File: src/rtl/img2col_window_feeder.sv
// Streams every K x K sliding window of a row-major feature map held in SRAM.
// A 2-entry output FIFO absorbs the 1-cycle read latency and downstream backpressure.
module img2col_window_feeder #(
    parameter int DATA_WIDTH = 16,
    parameter int ADDR_WIDTH = 12,
    parameter int DIM_WIDTH  = 6,
    parameter int K_MAX      = 5
) (
    input  logic                  clk,
    input  logic                  nrst,
    input  logic                  start,
    input  logic [DIM_WIDTH-1:0]  img_w,
    input  logic [DIM_WIDTH-1:0]  img_h,
    input  logic [2:0]            k_size,
    input  logic [1:0]            stride,
    input  logic [ADDR_WIDTH-1:0] base_addr,
    output logic                  mem_rd_en,
    output logic [ADDR_WIDTH-1:0] mem_addr,
    input  logic [DATA_WIDTH-1:0] mem_rdata,
    output logic [DATA_WIDTH-1:0] out_data,
    output logic                  out_valid,
    input  logic                  out_ready,
    output logic                  out_last,
    output logic [DIM_WIDTH-1:0]  win_row,
    output logic [DIM_WIDTH-1:0]  win_col,
    output logic                  busy,
    output logic                  done,
    output logic                  cfg_err
);
    localparam int PW = DIM_WIDTH + 2;
    localparam logic [2:0] KMAX3 = 3'(K_MAX);

    typedef enum logic [1:0] {IDLE, RUN, DRAIN, DONE} state_t;
    state_t state, next_state;

    logic [DIM_WIDTH-1:0]  w_q, h_q, r_q, c_q;
    logic [2:0]            k_q, i_q, j_q, k_last;
    logic [1:0]            s_q;
    logic [PW-1:0]         rs_q, cs_q;
    logic [ADDR_WIDTH-1:0] row_start_q, win_base_q, row_base_q;
    logic [ADDR_WIDTH-1:0] w_a, s_a, sw;

    logic                  vld_p0, last_p0;
    logic [DIM_WIDTH-1:0]  row_p0, col_p0;

    logic [DATA_WIDTH-1:0] fifo_data [2];
    logic                  fifo_last [2];
    logic [DIM_WIDTH-1:0]  fifo_row  [2];
    logic [DIM_WIDTH-1:0]  fifo_col  [2];
    logic [1:0]            cnt;
    logic                  wr_ptr, rd_ptr, head;
    logic                  push, pop;
    logic [2:0]            occ, limit;

    logic accept, cfg_bad, j_end, i_end, col_more, row_more, last_elem;

    assign accept  = (state == IDLE) && start;
    assign cfg_bad = (k_size == 3'd0) || (k_size > KMAX3) || (stride == 2'd0) ||
                     (DIM_WIDTH'(k_size) > img_w) || (DIM_WIDTH'(k_size) > img_h);

    assign k_last    = k_q - 3'd1;
    assign j_end     = (j_q == k_last);
    assign i_end     = (i_q == k_last);
    // Another window fits if its right/bottom edge stays inside the image; avoids a divider.
    assign col_more  = (cs_q + PW'(s_q) + PW'(k_q)) <= PW'(w_q);
    assign row_more  = (rs_q + PW'(s_q) + PW'(k_q)) <= PW'(h_q);
    assign last_elem = j_end && i_end && !col_more && !row_more;

    assign w_a = ADDR_WIDTH'(w_q);
    assign s_a = ADDR_WIDTH'(s_q);
    always_comb begin
        sw = w_a;
        case (s_q)
            2'd2:    sw = w_a << 1;
            2'd3:    sw = w_a + (w_a << 1);
            default: sw = w_a;
        endcase
    end

    assign mem_addr = row_base_q + ADDR_WIDTH'(j_q);

    // Read credit counts a pop in the same cycle so a full-rate stream never stalls.
    assign push  = vld_p0;
    assign pop   = out_valid && out_ready;
    assign occ   = {1'b0, cnt} + {2'b00, vld_p0};
    assign limit = 3'd2 + {2'b00, pop};

    always_ff @(posedge clk or negedge nrst) begin
        if (!nrst) state <= IDLE;
        else       state <= next_state;
    end

    always_comb begin
        next_state = state;
        case (state)
            IDLE:    if (start) next_state = cfg_bad ? DONE : RUN;
            RUN:     if (mem_rd_en && last_elem) next_state = DRAIN;
            DRAIN:   if (cnt == 2'd0 && !vld_p0) next_state = DONE;
            DONE:    next_state = IDLE;
            default: next_state = IDLE;
        endcase
    end

    always_comb begin
        busy      = (state == RUN) || (state == DRAIN);
        done      = (state == DONE);
        mem_rd_en = (state == RUN) && (occ < limit);
    end

    always_ff @(posedge clk or negedge nrst) begin
        if (!nrst) begin
            w_q <= '0; h_q <= '0; k_q <= '0; s_q <= '0; cfg_err <= 1'b0;
            i_q <= '0; j_q <= '0; r_q <= '0; c_q <= '0; rs_q <= '0; cs_q <= '0;
            row_start_q <= '0; win_base_q <= '0; row_base_q <= '0;
        end else if (accept) begin
            w_q <= img_w; h_q <= img_h; k_q <= k_size; s_q <= stride; cfg_err <= cfg_bad;
            i_q <= '0; j_q <= '0; r_q <= '0; c_q <= '0; rs_q <= '0; cs_q <= '0;
            row_start_q <= base_addr; win_base_q <= base_addr; row_base_q <= base_addr;
        end else if (mem_rd_en) begin
            if (!j_end) begin
                j_q <= j_q + 3'd1;
            end else begin
                j_q <= '0;
                if (!i_end) begin
                    i_q        <= i_q + 3'd1;
                    row_base_q <= row_base_q + w_a;
                end else begin
                    i_q <= '0;
                    if (col_more) begin
                        c_q        <= c_q + DIM_WIDTH'(1);
                        cs_q       <= cs_q + PW'(s_q);
                        win_base_q <= win_base_q + s_a;
                        row_base_q <= win_base_q + s_a;
                    end else begin
                        c_q  <= '0;
                        cs_q <= '0;
                        if (row_more) begin
                            r_q         <= r_q + DIM_WIDTH'(1);
                            rs_q        <= rs_q + PW'(s_q);
                            row_start_q <= row_start_q + sw;
                            win_base_q  <= row_start_q + sw;
                            row_base_q  <= row_start_q + sw;
                        end
                    end
                end
            end
        end
    end

    // Stage p0: tags of the read in flight, aligned with mem_rdata
    always_ff @(posedge clk or negedge nrst) begin
        if (!nrst) begin
            vld_p0 <= 1'b0; last_p0 <= 1'b0; row_p0 <= '0; col_p0 <= '0;
        end else begin
            vld_p0 <= mem_rd_en;
            if (mem_rd_en) begin
                last_p0 <= j_end && i_end;
                row_p0  <= r_q;
                col_p0  <= c_q;
            end
        end
    end

    // Stage p1: output FIFO
    always_ff @(posedge clk or negedge nrst) begin
        if (!nrst) begin
            for (int n = 0; n < 2; n++) begin
                fifo_data[n] <= '0; fifo_last[n] <= 1'b0; fifo_row[n] <= '0; fifo_col[n] <= '0;
            end
            wr_ptr <= 1'b0; rd_ptr <= 1'b0; cnt <= '0;
        end else begin
            if (push) begin
                fifo_data[wr_ptr] <= mem_rdata;
                fifo_last[wr_ptr] <= last_p0;
                fifo_row[wr_ptr]  <= row_p0;
                fifo_col[wr_ptr]  <= col_p0;
                wr_ptr            <= ~wr_ptr;
            end
            if (pop) rd_ptr <= ~rd_ptr;
            cnt <= cnt + 2'(push) - 2'(pop);
        end
    end

    // When empty, the slot behind the read pointer still holds the last popped element.
    assign head      = (cnt != 2'd0) ? rd_ptr : ~rd_ptr;
    assign out_valid = (cnt != 2'd0);
    assign out_data  = fifo_data[head];
    assign out_last  = fifo_last[head];
    assign win_row   = fifo_row[head];
    assign win_col   = fifo_col[head];
endmodule

File: config.mk
export PLATFORM = asap7
export DESIGN_NAME = img2col_window_feeder
export DESIGN_NICKNAME = d
export VERILOG_FILES = /design/src/rtl/img2col_window_feeder.sv
export SDC_FILE = /design/constraint.sdc
export NUM_CORES = 1
export LEC_CHECK = 0
export BUFFER_PORTS_ARGS = -buffer_cell BUFx2_ASAP7_75t_R
export CORE_MARGIN = 1
export CORE_UTILIZATION = 55
export CORNER = BC
export DETAILED_ROUTE_END_ITERATION = 7
export PLACE_DENSITY_LB_ADDON = 0.25
export SYNTH_ARGS = -nofsm -noshare
export SYNTH_HDL_FRONTEND = slang
export SYNTH_SLANG_ARGS = --single-unit
File: constraint.sdc
# times in ps, capacitances in fF
create_clock -name clk -period 530 [get_ports clk]
set_input_delay 53 -clock clk [delete_from_list [all_inputs] [get_ports clk]]
set_output_delay 53 -clock clk [all_outputs]
set_load 1 [all_outputs]
* Yosys cells after proc, flatten, opt, wreduce, memory -nomap -nowiden
Index checks and enable logic that the tools add are counted.
Cells by class: add/subtract/negate cells 18, multiply operators 0, div/mod/pow operators 0, order comparisons 9, equal/unequal tests 12, shifts and indexed selects 0, muxes and demuxes 73, bitwise operators 4, reductions and logical operators 33
Operator list (count):
- $mux W12 | 15
- $mux W6 | 18
- $mux W8 | 11
- $mux W16 | 4
- $bwmux W32 | 1
- $bwmux W12 | 2
- $pmux W12 S2 | 1
- $mux W3 | 7
- $add A8 B2 Y8 | 2
- $add A8 B3 Y8 | 2
- $demux W16 S1 | 1
- $le A8 B6 Y1 | 2
- $add A12 B12 Y12 | 1
- $add A12 B2 Y12 | 1
- $add A12 B3 Y12 | 1
- $add A12 B6 Y12 | 1
- $add A6 B1 Y6 const B | 2
- $gt A3 B6 Y1 | 2
- $reduce_bool A2 Y1 | 5
- $logic_and A1 B1 Y1 | 9
- $reduce_and A3 Y1 | 3
- $add A6 B7 Y8 | 1
- $eq A2 B2 Y1 const B | 4
- $mux W2 | 4
- other kinds (29) | 49
Word-level totals: register bits 166, bits in latches 0, memory bits (writable) 0, memory bits (read-only) 0, bits of input ports 49, output and inout port bits 46, word-level logic and storage cells 179, memories kept 0

* Logic depth before layout (Yosys ltp)
Gate-level depths: netlist of the first run.
depth after elaboration 9, depth in mapped cells 20, gate-level depth less buffers 17

* Least setup slack after synthesis of the first run
No wires, ideal clock.
path kind flip-flop to flip-flop, from register s_q[0], to register r_q[4], library setup time 14.8 ps, data arrival time 499.4 ps, data required time 515.2 ps, setup slack 15.8 ps, stages on the path, launching flop included 20, path buffers 4, period minus slack after synthesis 514.2 ps, path through DFFASRHQNx1 > BUFx6f > BUFx2 > BUFx2 > NOR2x1 > FAx1 > FAx1 > INVx1 > FAx1 > INVx1 > MAJx2 > XOR2x2 > OR2x2 > MAJx2 > AOI211x1 > OR3x1 > BUFx6f > OR5x1 > NAND2x1 > AND3x2
On the way: cells in the longest elaborated chain, start to end 5, elaborated cells on any way between the ends 9, classes of those cells 4 x add/sub; 2 x order compare; 1 x eq/ne; 2 x reduce/logical
RTL lines:
- start, declared | line 38 | logic [1:0] s_q;
- start signal, assigned | line 116 | w_q <= img_w; h_q <= img_h; k_q <= k_size; s_q <= stride; cfg_err <= cfg_bad;
- $add A8 B2 Y8 (on tied branches) | line 65, 66
- $add A8 B3 Y8 (on tied branches) | line 65, 66
- $le A8 B6 Y1 (on tied branches) | line 65, 66
- $ne A2 B2 Y1 (no line) or $reduce_bool A2 Y1 (tied branches)
- $reduce_and A5 Y1 (no line) (*)
- end signal, assigned | line 138 | r_q <= r_q + DIM_WIDTH'(1);
- end, declared | line 36 | logic [DIM_WIDTH-1:0] w_q, h_q, r_q, c_q;
Mark *: on every way between the ends. The rest lies on a longest branch, timed or not. A chain may end at the register's enable or synchronous reset.

* Worst setup path in the final report of the first run
from register cs_q[0], to register cs_q[0]
On the way: cells in the longest elaborated chain, start to end 8
RTL lines:
- start, declared | line 39 | logic [PW-1:0] rs_q, cs_q;
- start signal, assigned | line 131 | cs_q <= cs_q + PW'(s_q);
- $add A8 B2 Y8 (*) | line 65, 131
- $add A8 B3 Y8 | line 65 | assign col_more = (cs_q + PW'(s_q) + PW'(k_q)) <= PW'(w_q);
- $le A8 B6 Y1 | line 65
- $mux W8 (*) | line 129 | if (col_more) begin
- $mux W8 (*) | line 124 | if (!i_end) begin
- $mux W8 (*) | line 120 | if (!j_end) begin
- $mux W8 (*) | line 119 | end else if (mem_rd_en) begin
- $mux W8 (*) | line 115 | end else if (accept) begin
Mark *: on every way between the ends. The rest lies on a longest branch, timed or not. The select of a mux whose other input is x is not followed.

==> flow_summary.json, run 1 <==
{
  "status": "complete, no violations",
  "switching_share_pct": 42.9,
  "max_freq_ghz": 2.00,
  "rsz0062_at_grt": "no",
  "final-hold-violation-count": 0,
  "finalSetupTns_ps": 0,
  "fin_util_pct": 64.4,
  "finalCritPeriodShare_pct": 94.2,
  "grt_max_degree": 86,
  "cts_tree": "done",
  "p_comb_share_pct": 58.5,
  "die_height_um": 18.8,
  "leakage_nw": 92.7,
  "dp_hpwl_um": 2240,
  "cts_sinks": 165,
  "netlist_area_sq_um": 155,
  "power.switching_mw": 1.50,
  "seqPwrFrac_pct": 28.3,
  "yosys.area.top_type": "DFFASRHQNx1",
  "period_needed_ps": 499,
  "drcViolationCount": 0,
  "vdd_drop_max_mv": 6.52,
  "synth-main-ff-cell": "DFFASRHQNx1",
  "worstPathCellList": "NOR2x1, FAx1, FAx1, AND2x2, OR3x1, AND3x1, OA22x2, AO222x2, AO21x1, BUFx3, OR3x1, INVx1, AO21x1, OA21x2",
  "clockRootBuffer": "BUFx4",
  "fin_skew_ps": 5.61,
  "drive_above_1_share_pct": 31.3,
  "vias": 11037,
  "clock_path_buffers": 2,
  "worstPathArrival_ps": 551,
  "drv_cap": 0,
  "grt_pass1_wl_um": 5010,
  "dp_cells": 1419,
  "grt_overflow": 0,
  "coreArea_sq_um": 276,
  "cp_slowest_stage_delay_ps": 76,
  "final_cells": 1465,
  "fp-row-count": 61,
  "crit_path_end_kind": "register",
  "first_global_vias": 9828,
  "insertedDiodeCount": 0,
  "start_util_pct": 56.3,
  "totalWireLength_um": 3190,
  "die_w_um": 18.8,
  "slew_violations": 0,
  "place.gp.congestion": 0.579,
  "crit_type": "reg2reg",
  "critPathLaunchType": "register",
  "postCtsSetupRepairBufs": 0,
  "finalNetCount": 1395,
  "synth_most_common_cell": "DFFASRHQNx1",
  "numCtsBuffers": 17,
  "slew_headroom_pct": 18.2,
  "ys_seq_area_share_pct": 40.3,
  "powerDensity_nw_per_um2": 19700,
  "worst_pin_slew_ps": 262,
  "syn_avg_cell_area_sq_um": 0.142,
  "ys_warn_count": 1,
  "worstPathMaxFanout": 13,
  "clk-insertion-delay-late_ps": 66,
  "pin_count": 95,
  "synth_seq_cells": 165,
  "synthDistinctLibCells": 46,
  "io_buffer_count": 94,
  "cts.clk_slew.worst_paths_ps": 16,
  "ys_async_sr_fraction_pct": 100,
  "grtUsageTotal_pct": 11.1,
  "hold_class": "in2reg",
  "drt_iter0_drc": 318,
  "dieArea_sq_um": 353,
  "yosys.area.top_type_share_pct": 40.3,
  "via_per_inst": 7.53,
  "ctsHtreeMaxLevel": 4,
  "drt-wirelength-per-cell_um": 2.18,
  "drtPass1Iterations": 4,
  "clockPowerShare_pct": 13.1,
  "postRouteAntennaNets": 0,
  "p_int_mw": 2.00,
  "crit_slowest_cell": "FAx1",
  "synth_cells": 1089,
  "synthTopCellsByCount": "DFFASRHQNx1, AO21x1, AND2x2",
  "required_ps": 581,
  "setup_viol": 0,
  "synth.area.top_cells": "DFFASRHQNx1, AOI21x1, AO21x1, AND2x2, NOR2x1",
  "area_growth_pct": 14.5
}
final timing paths:
check                            start             end  slack, ps  cells past startpoint
hold reg to reg            fifo_row[2]     fifo_row[2]         39                      1
setup reg to reg               cs_q[0]         cs_q[0]         31                     14
hold / removal                img_h[5]          h_q[5]        0.9                      2
min in group asynchronous         nrst     fifo_row[8]          5                      1
setup / recovery               cs_q[0]         cs_q[0]         31                     14
max in group asynchronous         nrst  row_start_q[1]        393                      2
power by group through the flow:
stage          logic [mW]  clock network [mW]  registers [mW]
6_report             2.05               0.460           0.992
5_1_grt              2.14               0.476            1.01
4_1_cts              2.05               0.462           0.992
3_5_place_dp         2.04                   0            1.00
3_3_place_gp         2.03                   0           0.999
2_1_floorplan        1.81                   0           0.918
critical path: cells and delay by family (launching register included):
| kind | cells | cell delay (ps) |
|---|---|---|
| flip-flops | 1 | 58 |
| AND/OR/NAND/NOR | 5 | 128 |
| buffers and inverters | 2 | 49 |
| AO/OA/AOI/OAI | 5 | 106 |
| adder cells (fa/ha/maj) | 2 | 144 |
stage by stage:
step                      hold slack [ps]  setup slack [ps]  power, mW  instance area (sq um)
after detailed placement             38.7              35.0       3.04                    169
after global routing                0.114              17.7       3.63                    178
after CTS                           0.253              33.6       3.50                    177
final                               0.932              30.6       3.50                    178
after floorplan                      36.1              15.8       2.73                    162
after global placement               38.5              43.3       3.03                    169
per-layer routing:
| layer | routed length, um | vias to the layer above | global-route usage, % |
|---|---|---|---|
| M1 | - | 4026 | - |
| M2 | 1180 | 6223 | 27.5 |
| M3 | 1610 | 724 | 22.7 |
| M4 | 352 | 64 | 2.22 |
| M5 | 54 | 0 | 1.75 |
| M6 | 0 | 0 | 0 |
| M7 | 0 | - | 0 |
kinds of logic after synthesis:
logic type	Yosys count	share of synthesized area [%]
other	1	0.0282
AOI/OAI and AO/OA	332	24.0
xor gates and xnor gates	56	5.81
and+or+nand+nor	360	21.0
adders and majority gates	31	3.37
buffers and inverters	144	5.51
DFF	165	40.3
layout make-up:
class	count	area (sq um)
flip-flops and latches	165	62.5
tie cells	165	7.22
repair buffers	125	9.49
clock buffers	18	3.60
fillers	1443	98.1
well taps	122	3.56
multi-input cells	779	84.0
clock inverters	14	3.85
inverters	77	3.37
placed cells by master, fill, tap and decap left out, types with 44 or more instances in the layout:
cell,netlist,routed
BUFx2,59,107
AOI21x1,77,77
NAND2x1,56,56
DFFASRHQNx1,165,165
OR3x1,44,44
AO21x1,97,97
AND2x2,90,90
NOR2x1,76,76
OA21x2,49,49
TIEHIx1,1,165
INVx1,77,77
timing repair:
item                                   CTS  global route
gates resized for setup                  0             0
hold buffers                             2            12
endpoints found under the hold margin    2            19
flip-flops by register name (all words and copies together), names as in the netlist, 7 cells and up:
signal       cells
fifo_row        12
rs_q             8
cs_q             7
fifo_col        12
fifo_data       32
win_base_q      12
row_base_q      12
row_start_q     12
Power figures use the tool's default switching activity.
==> run 2: changes to the inputs <==
--- a/config.mk
+++ b/config.mk
@@ -7,7 +7,7 @@
 export LEC_CHECK = 0
 export BUFFER_PORTS_ARGS = -buffer_cell BUFx2_ASAP7_75t_R
 export CORE_MARGIN = 1
-export CORE_UTILIZATION = 55
+export CORE_UTILIZATION = 61
 export CORNER = BC
 export DETAILED_ROUTE_END_ITERATION = 7
 export PLACE_DENSITY_LB_ADDON = 0.25
==> constraint.sdc (replaced) <==
# times in ps, capacitances in fF
create_clock -name clk -period 505 [get_ports clk]
set_input_delay 50.5 -clock clk [delete_from_list [all_inputs] [get_ports clk]]
set_output_delay 50.5 -clock clk [all_outputs]
set_load 1 [all_outputs]
==> run 2 against run 1 <==
The flow now finishes with violations (negative hold slack). Combinational power up 6%. Cell area hardly changed. Critical path depth fell by 2. Sequential share of layout area barely moved. Sequential cell count unchanged. Routed wire length is 0.44% higher. Clock power is 3% lower. Die area shrank 8.8%. Utilization up 7.0 points. First-iteration DRC count is 14% higher. Cell count rose by 0.41%. Via count rose by 0.53%. Highest routed layer unchanged.
==> flow_summary.json, run 2 (synthesis results as in run 1) <==
{
  "powerDensity_nw_per_um2": 20500,
  "finalNetCount": 1407,
  "hold_class": "in2async",
  "finalCritPeriodShare_pct": 95.5,
  "leakage_nw": 93.0,
  "max_freq_ghz": 2.07,
  "insertedDiodeCount": 0,
  "vdd_drop_max_mv": 7.91,
  "clk-insertion-delay-late_ps": 64,
  "die_height_um": 17.9,
  "drt_iter0_drc": 361,
  "crit_path_end_kind": "register",
  "pin_count": 95,
  "placed_cell_area_sq_um": 169,
  "final_cell_mix": "DFFASRHQNx1, TIEHIx1, BUFx2, AO21x1, AND2x2",
  "dieArea_sq_um": 322,
  "worst_pin_slew_ps": 236,
  "final-hold-violation-count": 4,
  "worstPathArrival_ps": 531,
  "crit_type": "reg2reg",
  "vias": 11096,
  "io_buffer_count": 94,
  "fin_skew_ps": 5.55,
  "final_cells": 1471,
  "worstPathMaxFanout": 14,
  "start_util_pct": 62.4,
  "cts_tree": "done",
  "via_per_inst": 7.54,
  "final_area_sq_um": 178,
  "period_needed_ps": 482,
  "top_register": "fifo_data",
  "largest_reg_flops": 32,
  "grt_overflow": 0,
  "required_ps": 554,
  "rsz0062_at_grt": "no",
  "cts_sinks": 165,
  "hold_ws_ps": -10.2,
  "slew_violations": 0,
  "drcViolationCount": 0,
  "cts.clk_slew.worst_paths_ps": 15,
  "finalSetupTns_ps": 0,
  "drive_above_1_share_pct": 32.0,
  "totalWireLength_um": 3200,
  "drv_cap": 0,
  "ctsHtreeMaxLevel": 4,
  "slew_headroom_pct": 26.2,
  "numCtsBuffers": 17,
  "die_w_um": 17.9,
  "drtPass1Iterations": 4,
  "place.gp.congestion": 0.597,
  "fp-row-count": 58,
  "dp_hpwl_um": 2290,
  "grt_pass1_wl_um": 5110,
  "grtUsageTotal_pct": 12.2,
  "status": "finished, violations left",
  "coreArea_sq_um": 249,
  "dp_cells": 1417,
  "violations": "negative hold slack",
  "setup_viol": 0,
  "clock_path_buffers": 2,
  "area_growth_pct": 14.5,
  "post_cts_resized": 0,
  "clockRootBuffer": "BUFx4",
  "grt_max_degree": 69,
  "first_global_vias": 10135,
  "postRouteAntennaNets": 0,
  "critPathLaunchType": "register",
  "drt-wirelength-per-cell_um": 2.18
}
## run 2: changes by cell type in the layout (fill, tap and decap cells not counted), sizes merged
cell,before,now
BUF,143,155
CKINVDC,10,8
INV,81,83
## run 2: report_power, final
group | switching [mW] | internal (mW) | total [mW]
registers | 0.263 | 0.766 | 1.03
clock network | 0.230 | 0.215 | 0.444
logic | 1.07 | 1.10 | 2.18
## run 2: critical path, stage by stage, from the launching register on
cell and delay [ps]:
DFFASRHQNx1 61, NOR2x1 20, FAx1 61, FAx1 76, AND2x2 28, OR3x1 21, AND3x1 14, OA22x2 19
AO222x2 35, AOI21x1 42, NOR3x1 51, AO21x1 27, AOI21x1 9
## run 2: metal layers
layer / track usage [%] / wire (um)
M7: 0 / 0
M5: 2.51 / 70
M2: 28.5 / 1100
M3: 26.1 / 1680
M4: 2.34 / 355
M6: 0 / 0
## run 2: area by class of cell
type | instances | area, sq um
multi-input combinational | 779 | 84.0
fill | 1297 | 71.0
sequential | 165 | 62.5
timing repair buffer | 137 | 10.5
tie | 165 | 7.22
clock buffer | 18 | 3.44
tap | 116 | 3.38
inverter | 77 | 3.37
clock inverter | 14 | 3.21
## run 2: stage by stage
stage / setup WS [ps] / power, mW / util [%]
floorplan: 5.37 / 2.86 / -
global placement: 41.7 / 3.17 / 68.1
detailed placement: 31.1 / 3.20 / 68.1
CTS: 26.7 / 3.65 / 71.4
global route: 11.6 / 3.77 / 71.4
finish: 22.6 / 3.65 / 71.4
## run 2: path summary, 6_finish.rpt
check	startpoint	end	slack [ps]	cells past startpoint
min in group clk	img_h[5]	h_q[5]	1	2
hold / removal	nrst	h_q[2]	-10	1
hold reg to reg	fifo_col[3]	fifo_col[3]	39	1
max in group asynchronous	nrst	rd_ptr	372	2
setup reg to reg	s_q[0]	rs_q[1]	23	12
setup / recovery	s_q[0]	rs_q[1]	23	12
## run 2: what timing repair did
action	4_1_cts	5_1_grt
endpoints found under the setup margin	0	0
endpoints found under the hold margin	34	3
hold buffers	19	3
setup buffers	0	0
==> run 3: changes to the inputs <==
--- a/config.mk
+++ b/config.mk
@@ -5,12 +5,15 @@
 export SDC_FILE = /design/constraint.sdc
 export NUM_CORES = 1
 export LEC_CHECK = 0
-export BUFFER_PORTS_ARGS = -buffer_cell BUFx2_ASAP7_75t_R
+export CELL_PAD_IN_SITES_DETAIL_PLACEMENT = 0
+export CELL_PAD_IN_SITES_GLOBAL_PLACEMENT = 1
 export CORE_MARGIN = 1
-export CORE_UTILIZATION = 61
+export CORE_UTILIZATION = 52
 export CORNER = BC
 export DETAILED_ROUTE_END_ITERATION = 7
+export DONT_BUFFER_PORTS = 1
 export PLACE_DENSITY_LB_ADDON = 0.25
+export SETUP_SLACK_MARGIN = 40.0
 export SYNTH_ARGS = -nofsm -noshare
 export SYNTH_HDL_FRONTEND = slang
 export SYNTH_SLANG_ARGS = --single-unit
==> run 3 against run 2 <==
The run still ends with negative hold slack unresolved. Register-to-register slack gained 30 ps. Die area increased by 15%. Clock skew is 0.39 ps lower. Power fell by 1.2%. Sequential cell count stayed put. Sequential share of layout area is 0.43 points higher. Largest cell class unchanged. Highest routed layer unchanged.
==> flow_summary.json, run 3 (synthesis results as in run 1) <==
{
  "top_register": "fifo_data",
  "drive_above_1_share_pct": 31.1,
  "nFillCells": 1595,
  "grt_overflow": 0,
  "worstPathCellList": "NOR2x2, FAx1, FAx1, INVx1, FAx1, INVx1, MAJx2, OR3x1, AND2x2, AO222x2, AOI21x1, OR3x1, BUFx3, OA211x2, AO21x1",
  "finalCritPeriodShare_pct": 89.7,
  "slew_violations": 0,
  "leakage_nw": 92.9,
  "final_cells": 1453,
  "cpMostUsedCell": "FAx1",
  "powerDensity_nw_per_um2": 20500,
  "io_buffer_count": 0,
  "drv_cap": 0,
  "crit_path_end_kind": "register",
  "max_freq_ghz": 2.21,
  "cts_tree": "done",
  "fin_util_pct": 59.9,
  "drt_iter0_drc": 319,
  "finalSetupTns_ps": 0,
  "dp_cells": 1329,
  "final_area_sq_um": 175,
  "cts_sinks": 165,
  "clock_path_buffers": 2,
  "cp.buffers_inverters": 3,
  "critPathTopFamily": "adder cells",
  "dieArea_sq_um": 371,
  "critPathLaunchType": "register",
  "drt-wirelength-per-cell_um": 2.21,
  "worstPathArrival_ps": 503,
  "hold_ws_ps": -0.610,
  "grt_max_degree": 166,
  "largest_reg_flops": 32,
  "rsz0062_at_grt": "no",
  "clockRootBuffer": "BUFx4",
  "violations": "negative hold slack",
  "drcViolationCount": 0,
  "crit_type": "reg2reg",
  "via_per_inst": 7.43,
  "grt_pass1_wl_um": 5050,
  "period_needed_ps": 453,
  "first_global_vias": 9754,
  "postRouteAntennaNets": 0,
  "setup_viol": 0,
  "fin_skew_ps": 5.16,
  "place.gp.congestion": 0.567,
  "die_height_um": 19.3,
  "worstRegToRegCells": 15,
  "die_w_um": 19.3,
  "crit_cells": 15,
  "totalWireLength_um": 3220,
  "finalPower_mw": 3.60,
  "status": "finished, violations left",
  "crit_slowest_cell": "DFFASRHQNx1",
  "numCtsBuffers": 17,
  "worstPathMaxFanout": 14,
  "area_growth_pct": 13.1,
  "vdd_drop_max_mv": 6.72,
  "cp_slowest_stage_delay_ps": 54,
  "placed_cell_area_sq_um": 162,
  "slew_headroom_pct": 38.4,
  "finalNetCount": 1379,
  "grtUsageTotal_pct": 10.7,
  "pin_count": 95,
  "drtPass1Iterations": 4,
  "vias": 10800,
  "required_ps": 555,
  "insertedDiodeCount": 0,
  "worst_pin_slew_ps": 197,
  "dp_hpwl_um": 2250,
  "fp-row-count": 63,
  "start_util_pct": 52.9,
  "coreArea_sq_um": 293,
  "final_cell_mix": "DFFASRHQNx1, TIEHIx1, AO21x1, AND2x2",
  "hold_class": "in2async",
  "cts.clk_slew.worst_paths_ps": 17,
  "clk-insertion-delay-late_ps": 65,
  "final-hold-violation-count": 1,
  "ctsHtreeMaxLevel": 4
}
==> run 3: cell types whose count changed in the layout (fill, tap and decap cells not counted), sizes merged <==
cell	change
CKINVDC	-7
BUF	-25
INV	+4
==> run 3: final timing paths <==
path	start	to	slack (ps)
worst min register to register	fifo_col[0]	fifo_col[0]	39
worst max register to register	cs_q[0]	rs_q[5]	52
worst min-delay path	nrst	h_q[4]	-0.6
worst max-delay path	cs_q[0]	rs_q[5]	52
min in group clk	base_addr[3]	row_start_q[3]	2
max in group asynchronous	nrst	row_base_q[11]	375
==> run 3: layout make-up <==
| class | instances | area [sq um] | share of cell area [%] |
|---|---|---|---|
| timing repair buffer | 109 | 8.94 | 5.09 |
| multi-input combinational | 779 | 84.3 | 48.0 |
| clock inverter | 11 | 1.25 | 0.715 |
| clock buffer | 21 | 4.18 | 2.38 |
| tie | 165 | 7.22 | 4.11 |
| tap | 126 | 3.67 | 2.09 |
| inverter | 77 | 3.38 | 1.93 |
| sequential | 165 | 62.5 | 35.6 |
==> run 3: worst reg2reg max path: stages, from the launching register on <==
cell and delay (ps):
DFFASRHQNx1 54, NOR2x2 16, FAx1 53, FAx1 26, INVx1 16, FAx1 26, INVx1 12, MAJx2 25
OR3x1 24, AND2x2 18, AO222x2 36, AOI21x1 46, OR3x1 27, BUFx3 24, OA211x2 24, AO21x1 12
==> run 3: stage by stage <==
step                      setup WS, ps  hold WS (ps)
after floorplan                   34.0          33.6
after global placement            22.4          38.8
after detailed placement          16.6          39.1
after CTS                         43.7        0.0725
after global routing              40.9         0.671
final                             52.2        -0.610
==> run 3: repair_timing <==
| item | CTS | global route |
|---|---|---|
| endpoints found under the hold margin | 221 | 38 |
| setup buffers | 5 | 8 |
| pin swaps | 2 | 3 |
| setup endpoints to repair | 43 | 25 |
| hold buffers | 77 | 1 |
==> run 3: power breakdown <==
part           leakage (nW)  internal [mW]  switching (mW)
clock                  4.77          0.246           0.208
combinational          69.0           1.07            1.06
sequential             19.1          0.766           0.263
==> run 3: layer usage <==
| metal | wire length [um] | up-vias | GRT usage, % |
|---|---|---|---|
| M1 | - | 3991 | - |
| M2 | 1220 | 6143 | 25.6 |
| M3 | 1620 | 605 | 22.1 |
| M4 | 315 | 61 | 2.59 |
| M5 | 58 | 0 | 1.80 |
| M6 | 0 | 0 | 0 |
| M7 | 0 | - | 0 |
